**config.mk**
```make
export PLATFORM = asap7
export DESIGN_NAME = program_loader
export DESIGN_NICKNAME = d
export VERILOG_FILES = /design/src/rtl/program_loader_pkg.sv /design/src/rtl/byte_assembler.sv /design/src/rtl/program_loader.sv
export SDC_FILE = /design/constraint.sdc
export NUM_CORES = 1
export LEC_CHECK = 0
export ABC_AREA = 1
export BUFFER_PORTS_ARGS = -buffer_cell BUFx2_ASAP7_75t_R
export CAP_MARGIN = 20
export CORE_AREA = 1 1 11.5 11.7
export CORNER = TC
export DETAILED_ROUTE_END_ITERATION = 16
export DIE_AREA = 0 0 12.5 12.7
export PLACE_DENSITY = 0.77
export SLEW_MARGIN = 20
export SYNTH_ARGS = -nofsm -noshare
export SYNTH_HDL_FRONTEND = slang
export SYNTH_SLANG_ARGS = --single-unit
```
**constraint.sdc**
```tcl
# times in ps, capacitances in fF
create_clock -name clk -period 420 [get_ports clk]
set_clock_uncertainty 15 [all_clocks]
set_input_delay 84 -clock clk [delete_from_list [all_inputs] [get_ports clk]]
set_output_delay 84 -clock clk [all_outputs]
set_load 2 [all_outputs]
```
**src/rtl/program_loader_pkg.sv**
```systemverilog
// Shared FSM state type and byte-stream format constants for the program loader.
package program_loader_pkg;

   typedef enum logic [2:0] {
      ST_IDLE,
      ST_COUNT,
      ST_DATA,
      ST_WRITE,
      ST_CHECK,
      ST_DONE,
      ST_ERROR
   } loader_state_t;

   localparam int COUNT_BYTES    = 4;
   localparam int BYTES_PER_WORD = 4;
   localparam int WORD_BITS      = 8 * BYTES_PER_WORD;
   localparam int BYTE_IDX_W     = $clog2(BYTES_PER_WORD);
   localparam logic [BYTE_IDX_W-1:0] LAST_BYTE_IDX = BYTE_IDX_W'(BYTES_PER_WORD - 1);

endpackage

```
**src/rtl/byte_assembler.sv**
```systemverilog
// Little-endian shift-in of stream bytes into a word, with a byte position counter.
// word_next exposes the word as it will be once the current byte is shifted in.
module byte_assembler
   import program_loader_pkg::*;
(
   input  logic                 clk,
   input  logic                 reset_n,
   input  logic                 clear,
   input  logic                 shift,
   input  logic [7:0]           byte_in,
   output logic [WORD_BITS-1:0] word,
   output logic [WORD_BITS-1:0] word_next,
   output logic                 last_byte
);

   logic [BYTE_IDX_W-1:0] byte_index;

   // Bytes enter at the top so the first byte ends up least significant.
   assign word_next = {byte_in, word[WORD_BITS-1:8]};
   assign last_byte = (byte_index == LAST_BYTE_IDX);

   always_ff @(posedge clk or negedge reset_n) begin
      if (!reset_n) begin
         word       <= '0;
         byte_index <= '0;
      end else if (clear) begin
         word       <= '0;
         byte_index <= '0;
      end else if (shift) begin
         word       <= word_next;
         byte_index <= byte_index + BYTE_IDX_W'(1);
      end
   end

endmodule

```
**src/rtl/program_loader.sv**
```systemverilog
// Loads a checksummed byte stream (count, little-endian words, XOR checksum) into
// instruction memory, holding the core in reset until a load completes cleanly.
module program_loader
   import program_loader_pkg::*;
#(
   parameter int data_bits           = 32,
   parameter int memory_size         = 1024,
   parameter int memory_address_bits = $clog2(memory_size)
) (
   input  logic                           clk,
   input  logic                           reset_n,
   input  logic                           start,
   input  logic [7:0]                     byte_in,
   input  logic                           byte_valid,
   output logic                           byte_ready,
   output logic                           mem_write_enable,
   output logic [memory_address_bits-1:0] mem_address,
   output logic [data_bits-1:0]           mem_write_data,
   output logic                           core_hold,
   output logic                           done,
   output logic                           error
);

   // One extra bit so a count equal to memory_size is representable.
   localparam int IW = memory_address_bits + 1;

   loader_state_t        state, state_next;
   logic [IW-1:0]        word_index, word_count;
   logic [7:0]           checksum;
   logic [WORD_BITS-1:0] word, word_next;
   logic                 last_byte, accept, shift, load_start;

   assign accept = byte_valid & byte_ready;
   assign shift  = accept & ((state == ST_COUNT) | (state == ST_DATA));

   byte_assembler u_byte_assembler (
      .clk       (clk),
      .reset_n   (reset_n),
      .clear     (load_start),
      .shift     (shift),
      .byte_in   (byte_in),
      .word      (word),
      .word_next (word_next),
      .last_byte (last_byte)
   );

   always_ff @(posedge clk or negedge reset_n) begin
      if (!reset_n) state <= ST_IDLE;
      else          state <= state_next;
   end

   always_ff @(posedge clk or negedge reset_n) begin
      if (!reset_n) begin
         word_index <= '0;
         word_count <= '0;
         checksum   <= '0;
      end else if (load_start) begin
         word_index <= '0;
         word_count <= '0;
         checksum   <= '0;
      end else begin
         if (shift) checksum <= checksum ^ byte_in;
         if ((state == ST_COUNT) && shift && last_byte) word_count <= word_next[IW-1:0];
         if (state == ST_WRITE) word_index <= word_index + IW'(1);
      end
   end

   always_comb begin
      state_next       = state;
      load_start       = 1'b0;
      byte_ready       = 1'b0;
      mem_write_enable = 1'b0;
      mem_address      = '0;
      mem_write_data   = '0;
      unique case (state)
         ST_IDLE, ST_DONE, ST_ERROR: begin
            if (start) begin
               load_start = 1'b1;
               state_next = ST_COUNT;
            end
         end
         ST_COUNT: begin
            byte_ready = 1'b1;
            if (accept && last_byte) begin
               if (word_next > WORD_BITS'(memory_size)) state_next = ST_ERROR;
               else if (word_next == '0)                state_next = ST_CHECK;
               else                                     state_next = ST_DATA;
            end
         end
         ST_DATA: begin
            byte_ready = 1'b1;
            if (accept && last_byte) state_next = ST_WRITE;
         end
         ST_WRITE: begin
            mem_write_enable = 1'b1;
            mem_address      = word_index[memory_address_bits-1:0];
            mem_write_data   = data_bits'(word);
            if ((word_index + IW'(1)) == word_count) state_next = ST_CHECK;
            else                                     state_next = ST_DATA;
         end
         ST_CHECK: begin
            byte_ready = 1'b1;
            if (accept) state_next = (byte_in == checksum) ? ST_DONE : ST_ERROR;
         end
         default: state_next = ST_IDLE;
      endcase
   end

   assign core_hold = (state != ST_DONE);
   assign done      = (state == ST_DONE);
   assign error     = (state == ST_ERROR);

endmodule

```
**asap7_excerpts/config.mk**
```make
# Excerpt of asap7/config.mk
# The design's config.mk overrides what is set with ?=.
export DONT_USE_CELLS          = *x1p*_ASAP7* *xp*_ASAP7*
export DONT_USE_CELLS          += SDF* ICG*
export MIN_ROUTING_LAYER       ?= M2
export MIN_CLK_ROUTING_LAYER   ?= M4
export MAX_ROUTING_LAYER       ?= M7
```
**asap7_excerpts/tech.lef**
```lef
# Excerpt of asap7/lef/asap7_tech_1x_201209.lef
LAYER M1
  TYPE ROUTING ;
  DIRECTION VERTICAL ;
  PITCH 0.036 ;
  WIDTH 0.018 ;
END M1
LAYER M2
  TYPE ROUTING ;
  DIRECTION HORIZONTAL ;
  WIDTH 0.018 ;
  PITCH 0.045 0.036 ;
END M2
LAYER M3
  TYPE ROUTING ;
  DIRECTION VERTICAL ;
  PITCH 0.036 ;
  WIDTH 0.018 ;
END M3
LAYER M4
  TYPE ROUTING ;
  DIRECTION HORIZONTAL ;
  PITCH 0.048 ;
  WIDTH 0.024 ;
END M4
LAYER M5
  TYPE ROUTING ;
  DIRECTION VERTICAL ;
  PITCH 0.048 ;
  WIDTH 0.024 ;
END M5
LAYER M6
  TYPE ROUTING ;
  DIRECTION HORIZONTAL ;
  PITCH 0.064 ;
  WIDTH 0.032 ;
END M6
LAYER M7
  TYPE ROUTING ;
  DIRECTION VERTICAL ;
  PITCH 0.064 ;
  WIDTH 0.032 ;
  TYPE ROUTING ;
  DIRECTION VERTICAL ;
END M7
# Excerpt of asap7/lef/asap7sc7p5t_28_R_1x_220121a.lef
SITE asap7sc7p5t
  CLASS CORE ;
  SIZE 0.054 BY 0.270 ;
END asap7sc7p5t
```
**asap7_excerpts/setRC.tcl**
```tcl
# Excerpt of asap7/setRC.tcl
# kohm/um and fF/um, for estimates until the routed wires are extracted.
set_layer_rc -layer M2 -resistance 4.62311E-02 -capacitance 1.84542E-01
set_layer_rc -layer M3 -resistance 3.63251E-02 -capacitance 1.53955E-01
set_layer_rc -layer M4 -resistance 2.03083E-02 -capacitance 1.89434E-01
set_layer_rc -layer M5 -resistance 1.93005E-02 -capacitance 1.71593E-01
set_layer_rc -layer M6 -resistance 1.18619E-02 -capacitance 1.76146E-01
set_layer_rc -layer M7 -resistance 1.25311E-02 -capacitance 1.47030E-01
set_wire_rc -signal -resistance 3.23151E-02 -capacitance 1.73323E-01
set_wire_rc -clock -resistance 5.13971E-02 -capacitance 1.44549E-01
```
**asap7_excerpts/cells.lib**
```liberty
/* Parts of the Liberty data used for synthesis and timing (excerpt, values as in the source). It
   holds, for a selection of cell families, the type with the most total area after synthesis of run
   1. It also covers part of the worst setup path after synthesis of run 1. Delay tables are given
   for some arcs of that path. Of an arc's conditions, only those that set its delay on the path are
   kept. All files have the units and conditions of the first. Other cells, attributes and tables
   are omitted. */
/* asap7/lib/NLDM/asap7sc7p5t_AO_RVT_TT_nldm_211120.lib.gz */
library (asap7sc7p5t_AO_RVT_TT_nldm_211120) {
  delay_model : table_lookup;
  capacitive_load_unit (1,ff);
  leakage_power_unit : "1pW";
  time_unit : "1ps";
  voltage_unit : "1V";
  nom_temperature : 25;
  nom_voltage : 0.7;
  operating_conditions (PVT_0P7V_25C) {
    process : 1;
    temperature : 25;
    voltage : 0.7;
  }
  lu_table_template (delay_template_7x7_x1) {
    variable_1 : input_net_transition;
    variable_2 : total_output_net_capacitance;
  }
  cell (AOI21x1_ASAP7_75t_R) {
    area : 0.11664;
    pin (Y) {
      direction : output;
      function : "(!A1 * !B) + (!A2 * !B)";
      max_capacitance : 23.04;
      timing () {
        related_pin : "A2";
        timing_sense : negative_unate;
        timing_type : combinational;
        cell_rise (delay_template_7x7_x1) {
          index_1 ("5, 10, 20, 40, 80, 160, 320");
          index_2 ("0.36, 0.72, 1.44, 2.88, 5.76, 11.52, 23.04");
          values ( \
            "8.81627, 10.2534, 13.0825, 18.6841, 29.846, 52.1161, 96.6249", \
            "10.205, 11.6247, 14.4887, 20.0967, 31.2791, 53.5571, 98.0454", \
            "12.4691, 14.1163, 17.1697, 22.8172, 33.9947, 56.2696, 100.784", \
            "15.6743, 17.6764, 21.3561, 27.8388, 39.3208, 61.6117, 106.311", \
            "20.0445, 22.7222, 27.3163, 35.4464, 48.9634, 72.4076, 117.14", \
            "26.1347, 29.6034, 35.6474, 46.218, 63.007, 91.2883, 138.723", \
            "35.3782, 39.8761, 47.9934, 61.3944, 83.2175, 118.549, 175.997" \
          );
        }
      }
    }
    pin (A1) {
      direction : input;
      capacitance : 1.11252;
    }
    pin (A2) {
      direction : input;
      capacitance : 0.963289;
    }
    pin (B) {
      direction : input;
      capacitance : 1.13437;
    }
  }
}
/* asap7/lib/NLDM/asap7sc7p5t_INVBUF_RVT_TT_nldm_220122.lib.gz */
library (asap7sc7p5t_INVBUF_RVT_TT_nldm_211120) {
  cell (INVx1_ASAP7_75t_R) {
    area : 0.04374;
    leakage_power () {
      value : 51.1588;
    }
    pin (Y) {
      direction : output;
      function : "!A";
      max_capacitance : 46.08;
    }
    pin (A) {
      direction : input;
      capacitance : 0.619928;
    }
  }
}
/* asap7/lib/NLDM/asap7sc7p5t_SEQ_RVT_TT_nldm_220123.lib */
library (asap7sc7p5t_SEQ_RVT_TT_nldm_220123) {
  lu_table_template (delay_template_7x7) {
    variable_1 : input_net_transition;
    variable_2 : total_output_net_capacitance;
  }
  cell (DFFASRHQNx1_ASAP7_75t_R) {
    area : 0.37908;
    leakage_power () {
      value : 288.555;
    }
    pin (QN) {
      direction : output;
      function : "IQN";
      max_capacitance : 46.08;
      timing () {
        related_pin : "CLK";
        timing_sense : non_unate;
        timing_type : rising_edge;
        cell_rise (delay_template_7x7) {
          index_1 ("5, 10, 20, 40, 80, 160, 320");
          index_2 ("0.72, 1.44, 2.88, 5.76, 11.52, 23.04, 46.08");
          values ( \
            "51.286, 56.4726, 65.0016, 79.1087, 103.387, 149.391, 240.437", \
            "53.0107, 58.1956, 66.7304, 80.8384, 105.117, 151.12, 242.151", \
            "56.3661, 61.5683, 70.0939, 84.197, 108.496, 154.343, 245.679", \
            "61.9452, 67.1315, 75.668, 89.7751, 114.05, 160.054, 251.087", \
            "69.8395, 75.034, 83.5705, 97.6775, 121.97, 167.944, 259.157", \
            "80.5917, 85.7686, 94.3048, 108.414, 132.658, 178.637, 269.669", \
            "94.6007, 99.7828, 108.309, 122.414, 146.703, 192.672, 283.54" \
          );
        }
      }
    }
    pin (CLK) {
      direction : input;
      capacitance : 0.462899;
    }
    pin (D) {
      direction : input;
      capacitance : 0.561679;
    }
    pin (RESETN) {
      direction : input;
      capacitance : 0.73979;
    }
    pin (SETN) {
      direction : input;
      capacitance : 1.07945;
    }
    ff (IQN,IQNN) {
      clear : "!SETN";
      clocked_on : "CLK";
      next_state : "!D";
      preset : "!RESETN";
    }
  }
}
/* asap7/lib/NLDM/asap7sc7p5t_SIMPLE_RVT_TT_nldm_211120.lib.gz */
library (asap7sc7p5t_SIMPLE_RVT_TT_nldm_211120) {
  lu_table_template (delay_template_7x7_x1) {
    variable_1 : input_net_transition;
    variable_2 : total_output_net_capacitance;
  }
  cell (AND2x2_ASAP7_75t_R) {
    area : 0.08748;
    leakage_power () {
      value : 149.786;
    }
    pin (Y) {
      direction : output;
      function : "(A * B)";
      max_capacitance : 92.16;
    }
    pin (A) {
      direction : input;
      capacitance : 0.483326;
    }
    pin (B) {
      direction : input;
      capacitance : 0.526322;
    }
  }
  cell (XOR2x2_ASAP7_75t_R) {
    area : 0.16038;
    pin (Y) {
      direction : output;
      function : "(A * !B) + (!A * B)";
      max_capacitance : 92.16;
      timing () {
        related_pin : "A";
        timing_sense : negative_unate;
        timing_type : combinational;
        when : "B";
        cell_rise (delay_template_7x7_x1) {
          index_1 ("5, 10, 20, 40, 80, 160, 320");
          index_2 ("1.44, 2.88, 5.76, 11.52, 23.04, 46.08, 92.16");
          values ( \
            "32.1664, 35.9781, 42.4961, 54.3811, 77.389, 123.055, 214.219", \
            "33.7981, 37.603, 44.1245, 56.008, 79.0165, 124.686, 215.851", \
            "37.0541, 40.8184, 47.3287, 59.2474, 82.2672, 127.932, 219.091", \
            "42.2355, 46.0374, 52.5525, 64.4496, 87.4534, 133.127, 224.293", \
            "49.7168, 53.4988, 60.0022, 71.8853, 94.9062, 140.581, 231.742", \
            "60.4818, 64.2792, 70.7983, 82.6947, 105.759, 151.316, 242.581", \
            "75.8531, 79.6903, 86.2592, 98.2232, 121.258, 166.924, 257.978" \
          );
        }
      }
    }
    pin (A) {
      direction : input;
      capacitance : 0.920837;
    }
    pin (B) {
      direction : input;
      capacitance : 0.972031;
    }
  }
}
```
-- Yosys cells after proc, flatten, opt, wreduce, memory -nomap -nowiden
Cells that the tools add are included.
- register bits: 67
- bits of input ports: 12
- output and inout bits: 47
- logic and storage cells: 63
- add/sub/neg operators: 2
- order comparisons: 1
- equal/unequal tests: 14
- mux-type cells: 25
- bitwise gates (word level): 4
- reduce and logical (&&, ||, !) cells: 11
- operators with widths (operator ; number):
    2-to-1 mux 32 bit ; 3
    2-to-1 mux 11 bit ; 4
    greater-than comparator 32 x 11 -> 1 bit (second input constant) ; 1
    zero test 32 bit ; 1
    2-to-1 mux 3 bit ; 7
    2-to-1 mux 8 bit ; 2
    case mux 3 bit (5 select lines) ; 1
    adder 11 x 1 -> 11 bit (second input constant) ; 1
    == test 11 bit ; 1
    2-to-1 mux 10 bit ; 1
    == test 3 bit (second input constant) ; 3
    == test 8 bit ; 1
    bitwise XOR 8 bit ; 1
    == test 3 x 2 -> 1 bit (second input constant) ; 2
    2-to-1 mux 2 bit ; 3
    nonzero test 2 bit ; 3
    OR reduction 3 bit ; 2
    2-to-1 mux 1 bit ; 4
    != test 2 x 1 -> 1 bit (second input constant) ; 2
    != test 2 bit (second input constant) ; 2
    AND reduction 4 bit ; 1
    == test 3 x 1 -> 1 bit (second input constant) ; 1
    logical AND 1 bit ; 3
    zero test 3 bit ; 1
    other kinds (5) ; 6

-- Logic depth before layout (Yosys ltp)
Gate-level depths: netlist of run 1.
- word-level depth: 9
- gate-level depth with buffers: 12
- depth with buffers taken out: 11

-- Hierarchy
A second synthesis of run 1 with hierarchy kept.
- cells, all modules: 476
- area total of the unflattened synthesis: 63.715 um^2
- modules (own cells, without submodules) (module ; times used ; cells an instance ; area each (um^2) ; seq. area each (um^2)):
    program_loader ; 1 ; 320 ; 39.774 ; 12.510
    byte_assembler ; 1 ; 156 ; 23.940 ; 12.889

-- Worst setup path before layout of run 1
No wires, ideal clock.
- path kind: reg-to-reg
- start: register word_index[4]
- end: register state[1]
- library setup time: 22.0 ps
- data arrival time: 280.3 ps
- data required time: 383.0 ps
- setup slack: 102.7 ps
- cell stages (with the launch flop): 11
- buffers on the path: 0
- period minus slack after synthesis: 317.3 ps
- cells stage by stage: DFFASRHQNx1 -> NOR2x1 -> NAND3x2 -> NOR2x2 -> XOR2x2 -> NOR2x1 -> NOR2x1 -> NOR2x1 -> NAND2x1 -> OAI21x1 -> AOI21x1
- longest elaborated chain between the ends: 4
- RTL lines (what ; RTL line ; source):
    start: declaration ; program_loader.sv:28 ; logic [IW-1:0] word_index, word_count;
    start signal: assignment ; program_loader.sv:64 ; if (state == ST_WRITE) word_index <= word_index + IW'(1);
    adder 11 x 1 -> 11 bit ; program_loader.sv:98 ; if ((word_index + IW'(1)) == word_count) state_next = ST_CHECK;
    == test 11 bit ; program_loader.sv:98 ;
    2-to-1 mux 3 bit ; program_loader.sv:98 ;
    case mux 3 bit (5 select lines) ; program_loader.sv:75 ; unique case (state)
    end signal: assignment ; program_loader.sv:49 ; else state <= state_next;
    end: declaration ; program_loader.sv:27 ; loader_state_t state, state_next;
Every way passes these cells.
A chain may end at the register's enable or synchronous reset.

-- Worst setup path after layout of run 1
- start: register state[1]
- end: output mem_write_data[9]
- longest elaborated chain between the ends: 2
- RTL lines (what ; RTL line ; source):
    == test 3 x 2 -> 1 bit ; program_loader.sv:75 ;
    2-to-1 mux 32 bit ; program_loader.sv:75 ;
    end: declaration ; program_loader.sv:18 ; output logic [data_bits-1:0] mem_write_data,
Every way passes these cells.

-- Cells and area after synthesis of run 1, for the excerpt's cell types
- instances and area (cell ; number ; area of all instances (um^2)):
    DFFASRHQNx1 ; 67 ; 25.398
    AND2x2 ; 46 ; 4.024
    INVx1 ; 91 ; 3.980
    XOR2x2 ; 20 ; 3.208
    AOI21x1 ; 12 ; 1.400
    types not in the excerpt (28) ; 213 ; 21.403
    total ; 449 ; 59.414

-- Worst setup path after synthesis of run 1, arc by arc
No wires, ideal clock.
- path kind: reg-to-reg
- launch clock arrival: 0.0 ps
- arc by arc (cell ; arc ; transitions ; slew at the input (ps) ; load (fF) ; cell delay (ps)):
    DFFASRHQNx1 ; CLK->QN ; rise->rise ; 0.0 ; 3.67 ; 67.1
    NOR2x1 ; A->Y ; rise->fall ; 45.9 ; 2.89 ; 29.5
    NAND3x2 ; C->Y ; fall->rise ; 32.0 ; 6.19 ; 34.4
    NOR2x2 ; B->Y ; rise->fall ; 43.3 ; 8.53 ; 32.1
    XOR2x2 ; A->Y ; fall->rise ; 37.8 ; 1.02 ; 40.6
    NOR2x1 ; B->Y ; rise->fall ; 11.4 ; 2.10 ; 14.3
    NOR2x1 ; A->Y ; fall->rise ; 23.1 ; 1.02 ; 15.4
    NOR2x1 ; B->Y ; rise->fall ; 16.7 ; 0.99 ; 11.9
    NAND2x1 ; B->Y ; fall->rise ; 13.8 ; 0.95 ; 12.4
    OAI21x1 ; A2->Y ; rise->fall ; 15.3 ; 0.96 ; 11.0
    AOI21x1 ; A2->Y ; fall->rise ; 12.9 ; 0.56 ; 11.7
- data arrival time: 280.3 ps
- data required time: 383.0 ps
- setup slack: 102.7 ps

==> impl_metrics.sql, run 1 <==
INSERT INTO impl_metrics (metric_group, metric, value, unit) VALUES
('setup_path', 'series_of_cell_instances_along_the_critical_path', 'INVx1 > NAND2x1 > NOR2x1 > BUFx10 > AND2x2 > BUFx2', ''),
('layout', 'drive_above_1_share', '28.65', '%'),
('layout', 'antennaDiodeCount', '0', ''),
('place', 'dp_hpwl', '804.5', 'microns'),
('min_path', 'min-delay-path-class', 'input pin to async pin', ''),
('setup_path', 'delay_of_the_slowest_cell_on_the_worst_path', '71', 'ps'),
('clock_network', 'root_buffer', 'BUFx2', ''),
('setup_path', 'ff_to_ff_end', 'state[1]$_DFFE_PN0P_', ''),
('sta', 'tightestPinTransition', '146.5', 'ps'),
('setup_path', 'cp.buffers_inverters', '3', ''),
('drt', 'via_per_inst', '6.514', ''),
('logic_synthesis', 'ys_seq_area_share', '42.75', '%'),
('sta', 'layout_worst_path_cycle_share', '97.15', '%'),
('drt', 'routed_wl', '1105', 'microns'),
('floorplan', 'initial_core_util', '54.14', '%'),
('sta', 'max_clock_freq', '2451', 'MHz'),
('sta', 'final_hold_viol_count', '0', ''),
('logic_synthesis', 'synthCells', '449', ''),
('clock_network', 'cts-htree-levels', '3', ''),
('floorplan', 'die_w', '12.50', 'microns'),
('layout', 'area_growth_syn_to_layout', '17.45', '%'),
('sta', 'fin_hold_ws', '19.05', 'ps'),
('power_and_ir_drop', 'post-layout-total-power', '0.0008091', 'W'),
('logic_synthesis', 'synthesis.area_per_instance', '0.1323', 'sq um'),
('clock_network', 'clock_tree.buffer_depth', '2', ''),
('clock_network', 'cts_inserted_buffers', '9', ''),
('clock_network', 'cts_tree', 'done', ''),
('global_routing', 'globalRouteTotalUtil', '8.713', '%'),
('drt', 'first_pass_iters', '3', ''),
('floorplan', 'floorplan.rows', '39', ''),
('setup_path', 'critical_path_arrival', '309', 'ps'),
('logic_synthesis', 'yosysTopAreaCell', 'DFFASRHQNx1', ''),
('setup_path', 'critical_path_class', 'flip-flop to output pin', ''),
('layout', 'finish.net_count', '583', ''),
('sta', 'timing.slew.headroom', '54.22', '%'),
('place', 'place.port_buffers', '58', ''),
('flow_run', 'drv.max_cap_violation_count', '0', ''),
('drt', 'drcViolationCount', '0', ''),
('drt', 'drt.antenna.violating_nets', '0', ''),
('clock_network', 'number_of_clock_sinks_seen_by_cts', '67', ''),
('drt', 'via_count', '4260', ''),
('sta', 'slew_violations', '0', ''),
('drt', 'first_iter_violations', '140', ''),
('drt', 'post_drt_wl_per_cell', '1.690', 'microns'),
('global_routing', 'grt_pass1_vias', '3899', ''),
('clock_network', 'clk_pin_slew_worst_paths', '40', 'ps'),
('logic_synthesis', 'synth-warning-count', '1', ''),
('setup_path', 'critical_path.max_fanout', '56', ''),
('setup_path', 'timing.critical_path.to_type', 'output pin', ''),
('sta', 'setup_viol_count_final', '0', ''),
('global_routing', 'grt.overflow.total', '0', ''),
('logic_synthesis', 'post_synth_num_cell_types', '33', ''),
('setup_path', 'worstReg2RegStart', 'word_index[1]$_DFFE_PN0P_', ''),
('layout', 'stdcell_area', '69.78', 'sq um'),
('floorplan', 'design.die.area', '158.8', 'sq um'),
('floorplan', 'floorplan.core_area', '109.7', 'sq um'),
('logic_synthesis', 'synth_largest_type_area_fraction', '42.75', '%'),
('floorplan', 'ios', '59', ''),
('setup_path', 'crit_slowest_cell', 'DFFASRHQNx1', ''),
('setup_path', 'rrSetupSlack', '66', 'ps'),
('logic_synthesis', 'synth.cell_area', '59.41', 'sq um'),
('layout', 'finish.cell_count_without_fillers', '654', ''),
('setup_path', 'cp_top_family', 'buffers and inverters', ''),
('floorplan', 'height_of_the_die', '12.70', 'microns'),
('logic_synthesis', 'post_synth_main_area_contributors', 'DFFASRHQNx1 (43%), AND2x2 (6.8%), INVx1 (6.7%)', ''),
('global_routing', 'maximum_number_of_pins_on_one_net_before_global_route_repair', '57', ''),
('setup_path', 'required', '321', 'ps'),
('run_status', 'status', 'complete, no violations', ''),
('logic_synthesis', 'synth-seq-cells', '67', ''),
('place', 'placedCellCount', '636', ''),
('setup_path', 'timing.reg2reg.worst_path_depth', '10', ''),
('power_and_ir_drop', 'cellPowerDensity', '11600', 'nW/um^2'),
('power_and_ir_drop', 'total_leakage_power', '51.87', 'nW'),
('global_routing', 'grt_pass1_wl', '1825', 'microns'),
('setup_path', 'startpoint_type', 'flip-flop', ''),
('power_and_ir_drop', 'vdd_ir_drop_max', '5.891', 'mV'),
('place', 'placement.cell_area', '67.72', 'sq um'),
('place', 'gp_congestion', '0.5378', ''),
('clock_network', 'worst_skew_pair.late_latency', '66', 'ps'),
('sta', 'finalCriticalPeriod', '408.0', 'ps');
[worst register-to-register path, delay by kind of cell (launching register included)]
| kind | cells | stage delay (ps) |
|---|---|---|
| xor+xnor | 1 | 45 |
| simple gates | 7 | 159 |
| flops | 1 | 91 |
| compound gates | 2 | 25 |
[cells in the mapped netlist, drive strengths merged]
master      n
AO22        5
XOR2       20
AOI21      12
NOR2       32
XNOR2       1
NAND2      24
INV        94
DFFASRHQN  67
NAND3       7
AO21       28
AO32       32
OAI21      11
AND4        3
AOI211      1
OR5         4
OR4         1
OA21        1
TIEHI       1
OR2         3
OR3         6
NOR3        2
OA211       1
BUF        21
AND2       47
AND3       25
[routing by layer]
metal	up-vias	global-route usage (%)	wire (microns)
M7	-	0	0
M6	0	0	0
M5	0	2.215	27
M4	32	3.002	125
M3	270	17.42	557
M2	2326	20.26	394
M1	1632	-	-
[per-stage QoR]
stage | TNS [ps] | util, % | worst slack [ps]
floorplan | 0 | - | 102.7
global placement | 0 | 61.71 | 78.49
detailed placement | 0 | 61.71 | 73.09
CTS | 0 | 63.20 | 2.504
global route | -0.3791 | 63.58 | -0.2262
finish | 0 | 63.58 | 11.97
[area by class of cell]
class	count	area, sq um
tap	78	2.274
timing repair buffer	66	5.103
sequential	67	25.40
fill	598	39.96
clock inverter	6	0.7727
tie	67	2.931
clock buffer	10	0.8602
inverter	94	4.199
multi-input combinational	266	28.24
[cell families (layout without fill, tap and decap cells)]
logic type,Yosys count,after routing,synth area share (%)
XOR/XNOR,21,21,5.669
flip-flops,67,67,42.75
AO/OA/AOI/OAI,91,91,16.69
other,1,67,0.07362
AND/OR/NAND/NOR,154,154,24.88
buffers and inverters,115,176,9.939
[sequential cells by signal, summed over array words and instances (netlist names)]
signal and count:
checksum 8, state 3, word_count 11, word_index 11, u_byte_assembler.byte_index 2, u_byte_assembler.word 32
[worst max-delay path by stage]
stage                                 endpoint                      start  slack [ps]  depth (start not counted)
after floorplan           state[1]$_DFFE_PN0P_  word_index[4]$_DFFE_PN0P_         103                         10
after global placement    state[1]$_DFFE_PN0P_  word_index[1]$_DFFE_PN0P_          78                         10
after detailed placement  state[1]$_DFFE_PN0P_  word_index[1]$_DFFE_PN0P_          73                         10
after CTS                       mem_address[1]       state[1]$_DFFE_PN0P_           3                          7
after global routing            mem_address[1]       state[1]$_DFFE_PN0P_        -0.2                          7
final                        mem_write_data[9]       state[1]$_DFFE_PN0P_          12                          6
[report_power, final]
group | internal [W] | total, W | switching (W)
sequential | 0.000218 | 0.000259 | 0.0000407
combinational | 0.000175 | 0.000433 | 0.000258
clock | 0.0000393 | 0.000117 | 0.0000776
[cells in the final DEF, fill, tap and decap left out, types with 5 or more instances in the layout]
cell type / count
TIEHIx1: 67
NAND2x1: 23
AO21x1: 28
AO32x1: 32
INVx1: 90
DFFASRHQNx1: 67
BUFx2: 67
AO22x1: 5
OR3x1: 6
NOR2x1: 28
OAI21x1: 11
AND2x2: 43
XOR2x2: 20
BUFx3: 6
AND3x1: 25
AOI21x1: 12
NAND3x1: 6
[repair_timing]
action | 4_1_cts | 5_1_grt
hold buffers | 0 | 0
setup buffers | 0 | 2
setup endpoints to repair | 0 | 39
gates resized for setup | 0 | 6
Power figures use the tool's default switching activity.
==> run 2: changes to the inputs <==
--- a/config.mk
+++ b/config.mk
@@ -6,13 +6,13 @@
 export NUM_CORES = 1
 export LEC_CHECK = 0
 export ABC_AREA = 1
-export BUFFER_PORTS_ARGS = -buffer_cell BUFx2_ASAP7_75t_R
 export CAP_MARGIN = 20
 export CORE_AREA = 1 1 11.5 11.7
 export CORNER = TC
 export DETAILED_ROUTE_END_ITERATION = 16
 export DIE_AREA = 0 0 12.5 12.7
-export PLACE_DENSITY = 0.77
+export DONT_BUFFER_PORTS = 1
+export PLACE_DENSITY = 0.72
 export SLEW_MARGIN = 20
 export SYNTH_ARGS = -nofsm -noshare
 export SYNTH_HDL_FRONTEND = slang
==> run 2 against run 1 <==
Critical path depth down 1. Cell count down 9.2%. Non-clock buffer count down 58. Sequential share of layout area up 2.5 points.
==> impl_metrics.sql, run 2 (synthesized netlist as in run 1, its figures left out) <==
INSERT INTO impl_metrics (metric_group, metric, value, unit) VALUES
('run_status', 'status', 'complete, no violations', ''),
('layout', 'finish.net_count', '525', ''),
('drt', 'first_pass_iters', '4', ''),
('power_and_ir_drop', 'share_seq_of_total_power', '32.4', '%'),
('setup_path', 'critical_path_arrival', '306', 'ps'),
('clock_network', 'root_buffer', 'BUFx2', ''),
('sta', 'max_clock_freq', '2468', 'MHz'),
('power_and_ir_drop', 'cellPowerDensity', '12180', 'nW/um^2'),
('global_routing', 'groute.layer.m4.usage', '3.515', '%'),
('drt', 'routed_wl', '1094', 'microns'),
('clock_network', 'clock_tree.buffer_depth', '2', ''),
('power_and_ir_drop', 'switching_share', '44.87', '%'),
('floorplan', 'initial_core_util', '54.14', '%'),
('sta', 'slew_violations', '0', ''),
('drt', 'post_drt_wl_per_cell', '1.842', 'microns'),
('setup_path', 'required', '321', 'ps'),
('drt', 'first_iter_violations', '108', ''),
('setup_path', 'critical_path.max_fanout', '56', ''),
('layout', 'reg_top3', 'u_byte_assembler.word: 32 flops, word_count: 11 flops, word_index: 11 flops', ''),
('setup_path', 'timing.critical_path.to_type', 'output pin', ''),
('global_routing', 'top_usage_layer', 'M2', ''),
('layout', 'largest_register_ff_count', '32', ''),
('setup_path', 'rrSetupSlack', '65', 'ps'),
('power_and_ir_drop', 'p_switching', '0.0003565', 'W'),
('power_and_ir_drop', 'vdd_ir_drop_max', '5.440', 'mV'),
('floorplan', 'floorplan.core_area', '109.7', 'sq um'),
('global_routing', 'maximum_number_of_pins_on_one_net_before_global_route_repair', '68', ''),
('drt', 'via_per_inst', '6.801', ''),
('power_and_ir_drop', 'clkPwrFrac', '15.2', '%'),
('layout', 'drive_above_1_share', '20.16', '%'),
('power_and_ir_drop', 'intPower', '0.0004380', 'W'),
('floorplan', 'height_of_the_die', '12.70', 'microns'),
('setup_path', 'timing.reg2reg.worst_path_depth', '8', ''),
('place', 'gp_congestion', '0.5272', ''),
('setup_path', 'critical_path_class', 'flip-flop to output pin', ''),
('global_routing', 'grtUsagem3', '16.70', '%'),
('layout', 'layout_commonest_cell', 'INVx1', ''),
('min_path', 'hold-path-endpoint', 'u_byte_assembler.word[28]$_DFFE_PN0P_', ''),
('power_and_ir_drop', 'total_leakage_power', '44.93', 'nW'),
('place', 'place.port_buffers', '0', ''),
('sta', 'final_hold_viol_count', '0', ''),
('layout', 'utilization', '59.47', '%'),
('drt', 'drt.antenna.violating_nets', '0', ''),
('power_and_ir_drop', 'p_comb_share', '52.4', '%'),
('global_routing', 'grt.overflow.total', '0', ''),
('layout', 'layout.cells.most_common_list', 'INVx1 (91), DFFASRHQNx1 (67), TIEHIx1 (67)', ''),
('clock_network', 'worst_skew_pair.late_latency', '64', 'ps'),
('layout', 'area_growth_syn_to_layout', '9.841', '%'),
('min_path', 'holdPathStages', '1', ''),
('clock_network', 'clk_pin_slew_worst_paths', '33', 'ps'),
('layout', 'largest-register', 'u_byte_assembler.word', ''),
('global_routing', 'use_m2', '19.64', '%'),
('clock_network', 'cts_tree', 'done', ''),
('sta', 'tightestPinTransition', '117.1', 'ps'),
('sta', 'layout_worst_path_cycle_share', '96.48', '%'),
('global_routing', 'globalRouteTotalUtil', '8.553', '%'),
('clock_network', 'cts-htree-levels', '3', ''),
('sta', 'setup_viol_count_final', '0', ''),
('sta', 'setup_tns', '0', 'ps'),
('place', 'dp_hpwl', '786.7', 'microns'),
('clock_network', 'cts_inserted_buffers', '9', ''),
('drt', 'drcViolationCount', '0', ''),
('sta', 'grt_setup_unrepaired', 'no', ''),
('floorplan', 'floorplan.rows', '39', ''),
('drt', 'via_count', '4040', ''),
('clock_network', 'post-cts-setup-buffer-count', '0', ''),
('global_routing', 'grt_pass1_wl', '1766', 'microns'),
('min_path', 'min-delay-path-class', 'input pin to flip-flop', ''),
('floorplan', 'design.die.area', '158.8', 'sq um'),
('clock_network', 'number_of_clock_sinks_seen_by_cts', '67', ''),
('flow_run', 'drv.max_cap_violation_count', '0', ''),
('layout', 'antennaDiodeCount', '0', ''),
('floorplan', 'ios', '59', ''),
('sta', 'timing.slew.headroom', '63.39', '%'),
('min_path', 'hold_path.startpoint', 'byte_in[4]', ''),
('global_routing', 'grt_pass1_vias', '3694', ''),
('setup_path', 'worstReg2RegStart', 'state[2]$_DFFE_PN0P_', ''),
('setup_path', 'startpoint_type', 'flip-flop', ''),
('sta', 'finalCriticalPeriod', '405.2', 'ps'),
('floorplan', 'die_w', '12.50', 'microns'),
('layout', 'n_fill_cell', '589', ''),
('setup_path', 'ff_to_ff_end', 'u_byte_assembler.word[13]$_DFFE_PN0P_', '');
run 2: cell count changes in the layout (fill, tap and decap cells not counted), sizes merged:
cell and delta:
BUF -55, CKINVDC -1, INV -4
run 2: worst max path at each step:
stage	start	to	slack [ps]	cells past startpoint
after floorplan	word_index[4]$_DFFE_PN0P_	state[1]$_DFFE_PN0P_	103	10
after global placement	state[2]$_DFFE_PN0P_	u_byte_assembler.word[15]$_DFFE_PN0P_	78	8
after detailed placement	word_index[1]$_DFFE_PN0P_	state[1]$_DFFE_PN0P_	70	10
after CTS	state[1]$_DFFE_PN0P_	mem_address[1]	27	6
after global routing	state[1]$_DFFE_PN0P_	mem_write_data[20]	2	5
final	state[1]$_DFFE_PN0P_	mem_write_data[28]	15	5
run 2: per-stage QoR:
step           hold WS [ps]  cell area [sq um]   power, W  setup slack (ps)  instances
2_1_floorplan         42.90              62.30  0.0006371             102.7        515
3_3_place_gp          44.98              63.55  0.0006691             77.67        578
3_5_place_dp          46.25              63.55  0.0006749             69.94        578
4_1_cts               4.498              65.19  0.0007959             26.98        593
5_1_grt              0.1451              65.26  0.0008263             2.494        594
6_report              5.433              65.26  0.0007945             14.77        594
run 2: timing repair:
action	CTS	global route
endpoints found under the setup margin	0	0
hold buffers	1	1
hold endpoints to repair	67	1
run 2: metal layers:
| metal | vias to the layer above | routed length [microns] | share of wire, % |
|---|---|---|---|
| M4 | 47 | 124 | 11 |
| M2 | 2208 | 392 | 36 |
| M5 | 0 | 35 | 3.2 |
| M1 | 1514 | - | - |
| M7 | - | 0 | 0 |
| M3 | 271 | 542 | 50 |
| M6 | 0 | 0 | 0 |
run 2: cell type report:
| class | count | area, sq um | area share (%) |
|---|---|---|---|
| clock inverter | 1 | 0.07290 | 0.1117 |
| tie | 67 | 2.931 | 4.491 |
| timing repair buffer | 8 | 0.9477 | 1.452 |
| sequential | 67 | 25.40 | 38.92 |
| multi-input combinational | 266 | 28.07 | 43.01 |
| inverter | 94 | 4.184 | 6.412 |
| tap | 78 | 2.274 | 3.485 |
| clock buffer | 13 | 1.385 | 2.122 |
run 2: power by group through the flow:
stage	Combinational [W]	Sequential (W)	Clock [W]
2_1_floorplan	0.000380	0.000258	0
3_3_place_gp	0.000408	0.000261	0
3_5_place_dp	0.000412	0.000263	0
4_1_cts	0.000418	0.000257	0.000121
5_1_grt	0.000439	0.000260	0.000127
6_report	0.000417	0.000257	0.000121
run 2: worst max-delay path: stages (launching register included):
cell and delay, ps:
DFFASRHQNx1 71, INVx1 21, NAND2x1 24, NOR2x1 17
BUFx6f 30, AND2x2 47
==> run 3: changes to the inputs <==
--- a/config.mk
+++ b/config.mk
@@ -5,7 +5,6 @@
 export SDC_FILE = /design/constraint.sdc
 export NUM_CORES = 1
 export LEC_CHECK = 0
-export ABC_AREA = 1
 export CAP_MARGIN = 20
 export CORE_AREA = 1 1 11.5 11.7
 export CORNER = TC
==> run 3 against run 2 <==
Cell count shrank 4.2%. Routed wire length grew 5.0%. Power rose by 25%. Register-to-register slack worse by 26 ps. Cell area rose by 0.85%. Global-route usage is 0.39 points higher. Largest power group unchanged.
==> impl_metrics.sql, run 3 <==
INSERT INTO impl_metrics (metric_group, metric, value, unit) VALUES
('setup_path', 'startpoint_type', 'flip-flop', ''),
('drt', 'via_per_inst', '7.197', ''),
('global_routing', 'grt.overflow.total', '0', ''),
('logic_synthesis', 'synthCells', '416', ''),
('setup_path', 'critical_path_class', 'flip-flop to output pin', ''),
('drt', 'first_pass_iters', '3', ''),
('logic_synthesis', 'synth_commonest_cells', 'DFFASRHQNx1 (67), INVx1 (39), NOR2x1 (33)', ''),
('clock_network', 'clk_pin_slew_worst_paths', '34', 'ps'),
('setup_path', 'timing.critical_path.to_type', 'output pin', ''),
('setup_path', 'cp_top_family', 'flip-flops', ''),
('sta', 'layout_worst_path_cycle_share', '98.18', '%'),
('clock_network', 'root_buffer', 'BUFx2', ''),
('place', 'pre_cts_slack', '47.46', 'ps'),
('setup_path', 'cp.buffers_inverters', '2', ''),
('sta', 'setup_viol_count_final', '0', ''),
('layout', 'layout.cells.most_common_list', 'DFFASRHQNx1 (67), TIEHIx1 (67), INVx1 (37)', ''),
('clock_network', 'clock_tree.buffer_depth', '2', ''),
('layout', 'antennaDiodeCount', '0', ''),
('global_routing', 'globalRouteTotalUtil', '8.939', '%'),
('logic_synthesis', 'post_synth_main_area_contributors', 'DFFASRHQNx1 (43%), OAI21x1 (5.7%), OA211x2 (5.1%)', ''),
('layout', 'largest_register_ff_count', '32', ''),
('layout', 'drive_above_1_share', '26.68', '%'),
('logic_synthesis', 'yosys_most_used_dff', 'DFFASRHQNx1', ''),
('power_and_ir_drop', 'vdd_ir_drop_max', '7.864', 'mV'),
('logic_synthesis', 'synth-seq-cells', '67', ''),
('logic_synthesis', 'synth-warning-count', '1', ''),
('setup_path', 'delay_of_the_slowest_cell_on_the_worst_path', '80', 'ps'),
('power_and_ir_drop', 'cellPowerDensity', '15140', 'nW/um^2'),
('setup_path', 'required', '321', 'ps'),
('floorplan', 'height_of_the_die', '12.70', 'microns'),
('floorplan', 'initial_core_util', '54.02', '%'),
('sta', 'finalCriticalPeriod', '412.4', 'ps'),
('flow_run', 'drv.max_cap_violation_count', '0', ''),
('layout', 'register_area', '25.40', 'sq um'),
('floorplan', 'floorplan.core_area', '109.7', 'sq um'),
('sta', 'timing.slew.headroom', '61.32', '%'),
('sta', 'max_clock_freq', '2425', 'MHz'),
('floorplan', 'die_w', '12.50', 'microns'),
('setup_path', 'critical_path_arrival', '313', 'ps'),
('logic_synthesis', 'synth_largest_type_area_fraction', '42.84', '%'),
('global_routing', 'grt_pass1_wl', '1831', 'microns'),
('setup_path', 'series_of_cell_instances_along_the_critical_path', 'INVx2 > OR3x1 > BUFx6f > NOR2x1', ''),
('logic_synthesis', 'post_synth_num_cell_types', '32', ''),
('sta', 'tightestPinTransition', '123.8', 'ps'),
('layout', 'largest-register', 'u_byte_assembler.word', ''),
('drt', 'drt.antenna.violating_nets', '0', ''),
('layout', 'n_fill_cell', '575', ''),
('place', 'placedCellCount', '542', ''),
('setup_path', 'critical_path.max_fanout', '40', ''),
('sta', 'grt_setup_unrepaired', 'no', ''),
('clock_network', 'number_of_clock_sinks_seen_by_cts', '67', ''),
('logic_synthesis', 'synth.cell_area', '59.28', 'sq um'),
('drt', 'first_iter_violations', '215', ''),
('clock_network', 'worst_skew_pair.late_latency', '63', 'ps'),
('sta', 'final_hold_viol_count', '0', ''),
('clock_network', 'cts_inserted_buffers', '9', ''),
('setup_path', 'crit_slowest_cell', 'DFFASRHQNx1', ''),
('sta', 'worst_slack', '7.633', 'ps'),
('floorplan', 'floorplan.rows', '39', ''),
('place', 'gp_congestion', '0.5231', ''),
('logic_synthesis', 'yosysMostFrequentCell', 'DFFASRHQNx1', ''),
('layout', 'area_growth_syn_to_layout', '11.02', '%'),
('layout', 'finish.cell_count_without_fillers', '569', ''),
('drt', 'post_drt_wl_per_cell', '2.019', 'microns'),
('logic_synthesis', 'yosysTopAreaCell', 'DFFASRHQNx1', ''),
('global_routing', 'grt_pass1_vias', '3659', ''),
('drt', 'routed_wl', '1149', 'microns'),
('layout', 'multi_input_area', '30.02', 'sq um'),
('power_and_ir_drop', 'total_leakage_power', '43.99', 'nW'),
('floorplan', 'design.die.area', '158.8', 'sq um'),
('setup_path', 'ff_to_ff_end', 'state[2]$_DFFE_PN0P_', ''),
('logic_synthesis', 'synth-async-reset-ratio', '100.0', '%'),
('clock_network', 'cts_tree', 'done', ''),
('drt', 'via_count', '4095', ''),
('run_status', 'status', 'complete, no violations', ''),
('place', 'place.port_buffers', '0', ''),
('layout', 'finish.net_count', '498', ''),
('drt', 'drcViolationCount', '0', ''),
('layout', 'reg_top3', 'u_byte_assembler.word: 32 flops, word_count: 11 flops, word_index: 11 flops', ''),
('min_path', 'min-delay-path-class', 'input pin to async pin', ''),
('sta', 'setup_tns', '0', 'ps'),
('clock_network', 'cts-htree-levels', '3', ''),
('floorplan', 'ios', '59', ''),
('setup_path', 'rrSetupSlack', '39', 'ps'),
('logic_synthesis', 'ys_seq_area_share', '42.84', '%'),
('setup_path', 'timing.reg2reg.worst_path_depth', '6', ''),
('logic_synthesis', 'synthesis.area_per_instance', '0.1425', 'sq um'),
('global_routing', 'maximum_number_of_pins_on_one_net_before_global_route_repair', '68', ''),
('sta', 'slew_violations', '0', ''),
('setup_path', 'worstReg2RegStart', 'word_index[0]$_DFFE_PN0P_', ''),
('place', 'dp_hpwl', '803.4', 'microns');
run 3: cell types whose count changed after synthesis, moves of 7 or more:
cell and delta:
NAND2x1 +8, XNOR2x2 +14, OA21x2 +7, AO32x1 -32
AO21x1 -8, OR3x1 +19, OAI22x1 +8, AND2x2 -25
OAI21x1 +18, OA211x2 +25, AOI21x1 -9, XOR2x2 -9
INVx1 -52
run 3: worst max-delay path by stage:
stage / startpoint / end / slack, ps / depth (start not counted)
floorplan: word_index[0]$_DFFE_PN0P_ / state[2]$_DFFE_PN0P_ / 68 / 7
global placement: word_index[0]$_DFFE_PN0P_ / state[2]$_DFFE_PN0P_ / 53 / 6
detailed placement: word_index[0]$_DFFE_PN0P_ / state[2]$_DFFE_PN0P_ / 47 / 6
CTS: state[2]$_DFFE_PN0P_ / mem_write_data[4] / 0.9 / 4
global route: state[2]$_DFFE_PN0P_ / mem_write_data[26] / 7 / 4
finish: state[2]$_DFFE_PN0P_ / mem_write_data[26] / 8 / 4
run 3: cell type report:
class                      instances  share of cell area [%]
multi-input combinational        282                   45.61
sequential                        67                   38.59
tie                               67                   4.453
tap                               78                   3.456
inverter                          40                   2.725
timing repair buffer              19                   2.681
clock buffer                      16                   2.481
run 3: per-layer routing:
layer  GRT usage, %  routed length [microns]  up-vias  part of all wire, %
M7                0                        0        -                    0
M3            17.32                      577      270                   50
M2            21.14                      420     2293                   37
M1                -                        -     1481                    -
M5            3.426                       44        0                  3.8
M4            2.258                      107       51                  9.3
M6                0                        0        0                    0
run 3: worst register-to-register path, stage by stage (launching register included):
cell and delay [ps]:
DFFASRHQNx1 87, OR4x1 71, OR3x1 45, XNOR2x2 32
AND5x1 43, AND5x2 45, OA211x2 28
run 3: repair_timing:
action,in CTS,in global routing
hold buffers,3,5
setup buffers,0,3
endpoints found under the setup margin,15,39
endpoints found under the hold margin,69,5
run 3: metrics by stage:
stage	total power (W)	util, %	cell area [sq um]	hold slack (ps)
floorplan	0.0008126	-	62.17	46.46
global placement	0.0008527	57.59	63.20	49.68
detailed placement	0.0008582	57.59	63.20	49.55
CTS	0.0009886	59.39	65.17	0.08052
global route	0.001033	59.97	65.81	2.185
finish	0.0009962	59.97	65.81	5.398
run 3: cell families (layout without fill, tap and decap cells):
group	Yosys count	in the layout	synth area share [%]
flip-flops	67	67	42.84
AO/OA/AOI/OAI	98	98	18.69
buffers and inverters	66	75	6.444
AND/OR/NAND/NOR	158	158	24.91
XOR/XNOR	26	26	7.034
other	1	67	0.07378
run 3: where the power goes:
| group | leakage [nW] | total, W | internal [W] | switching [W] |
|---|---|---|---|---|
| registers | 10.4 | 0.000336 | 0.000253 | 0.0000830 |
| clock network | 1.91 | 0.000128 | 0.0000639 | 0.0000642 |
| logic | 31.7 | 0.000532 | 0.000253 | 0.000279 |
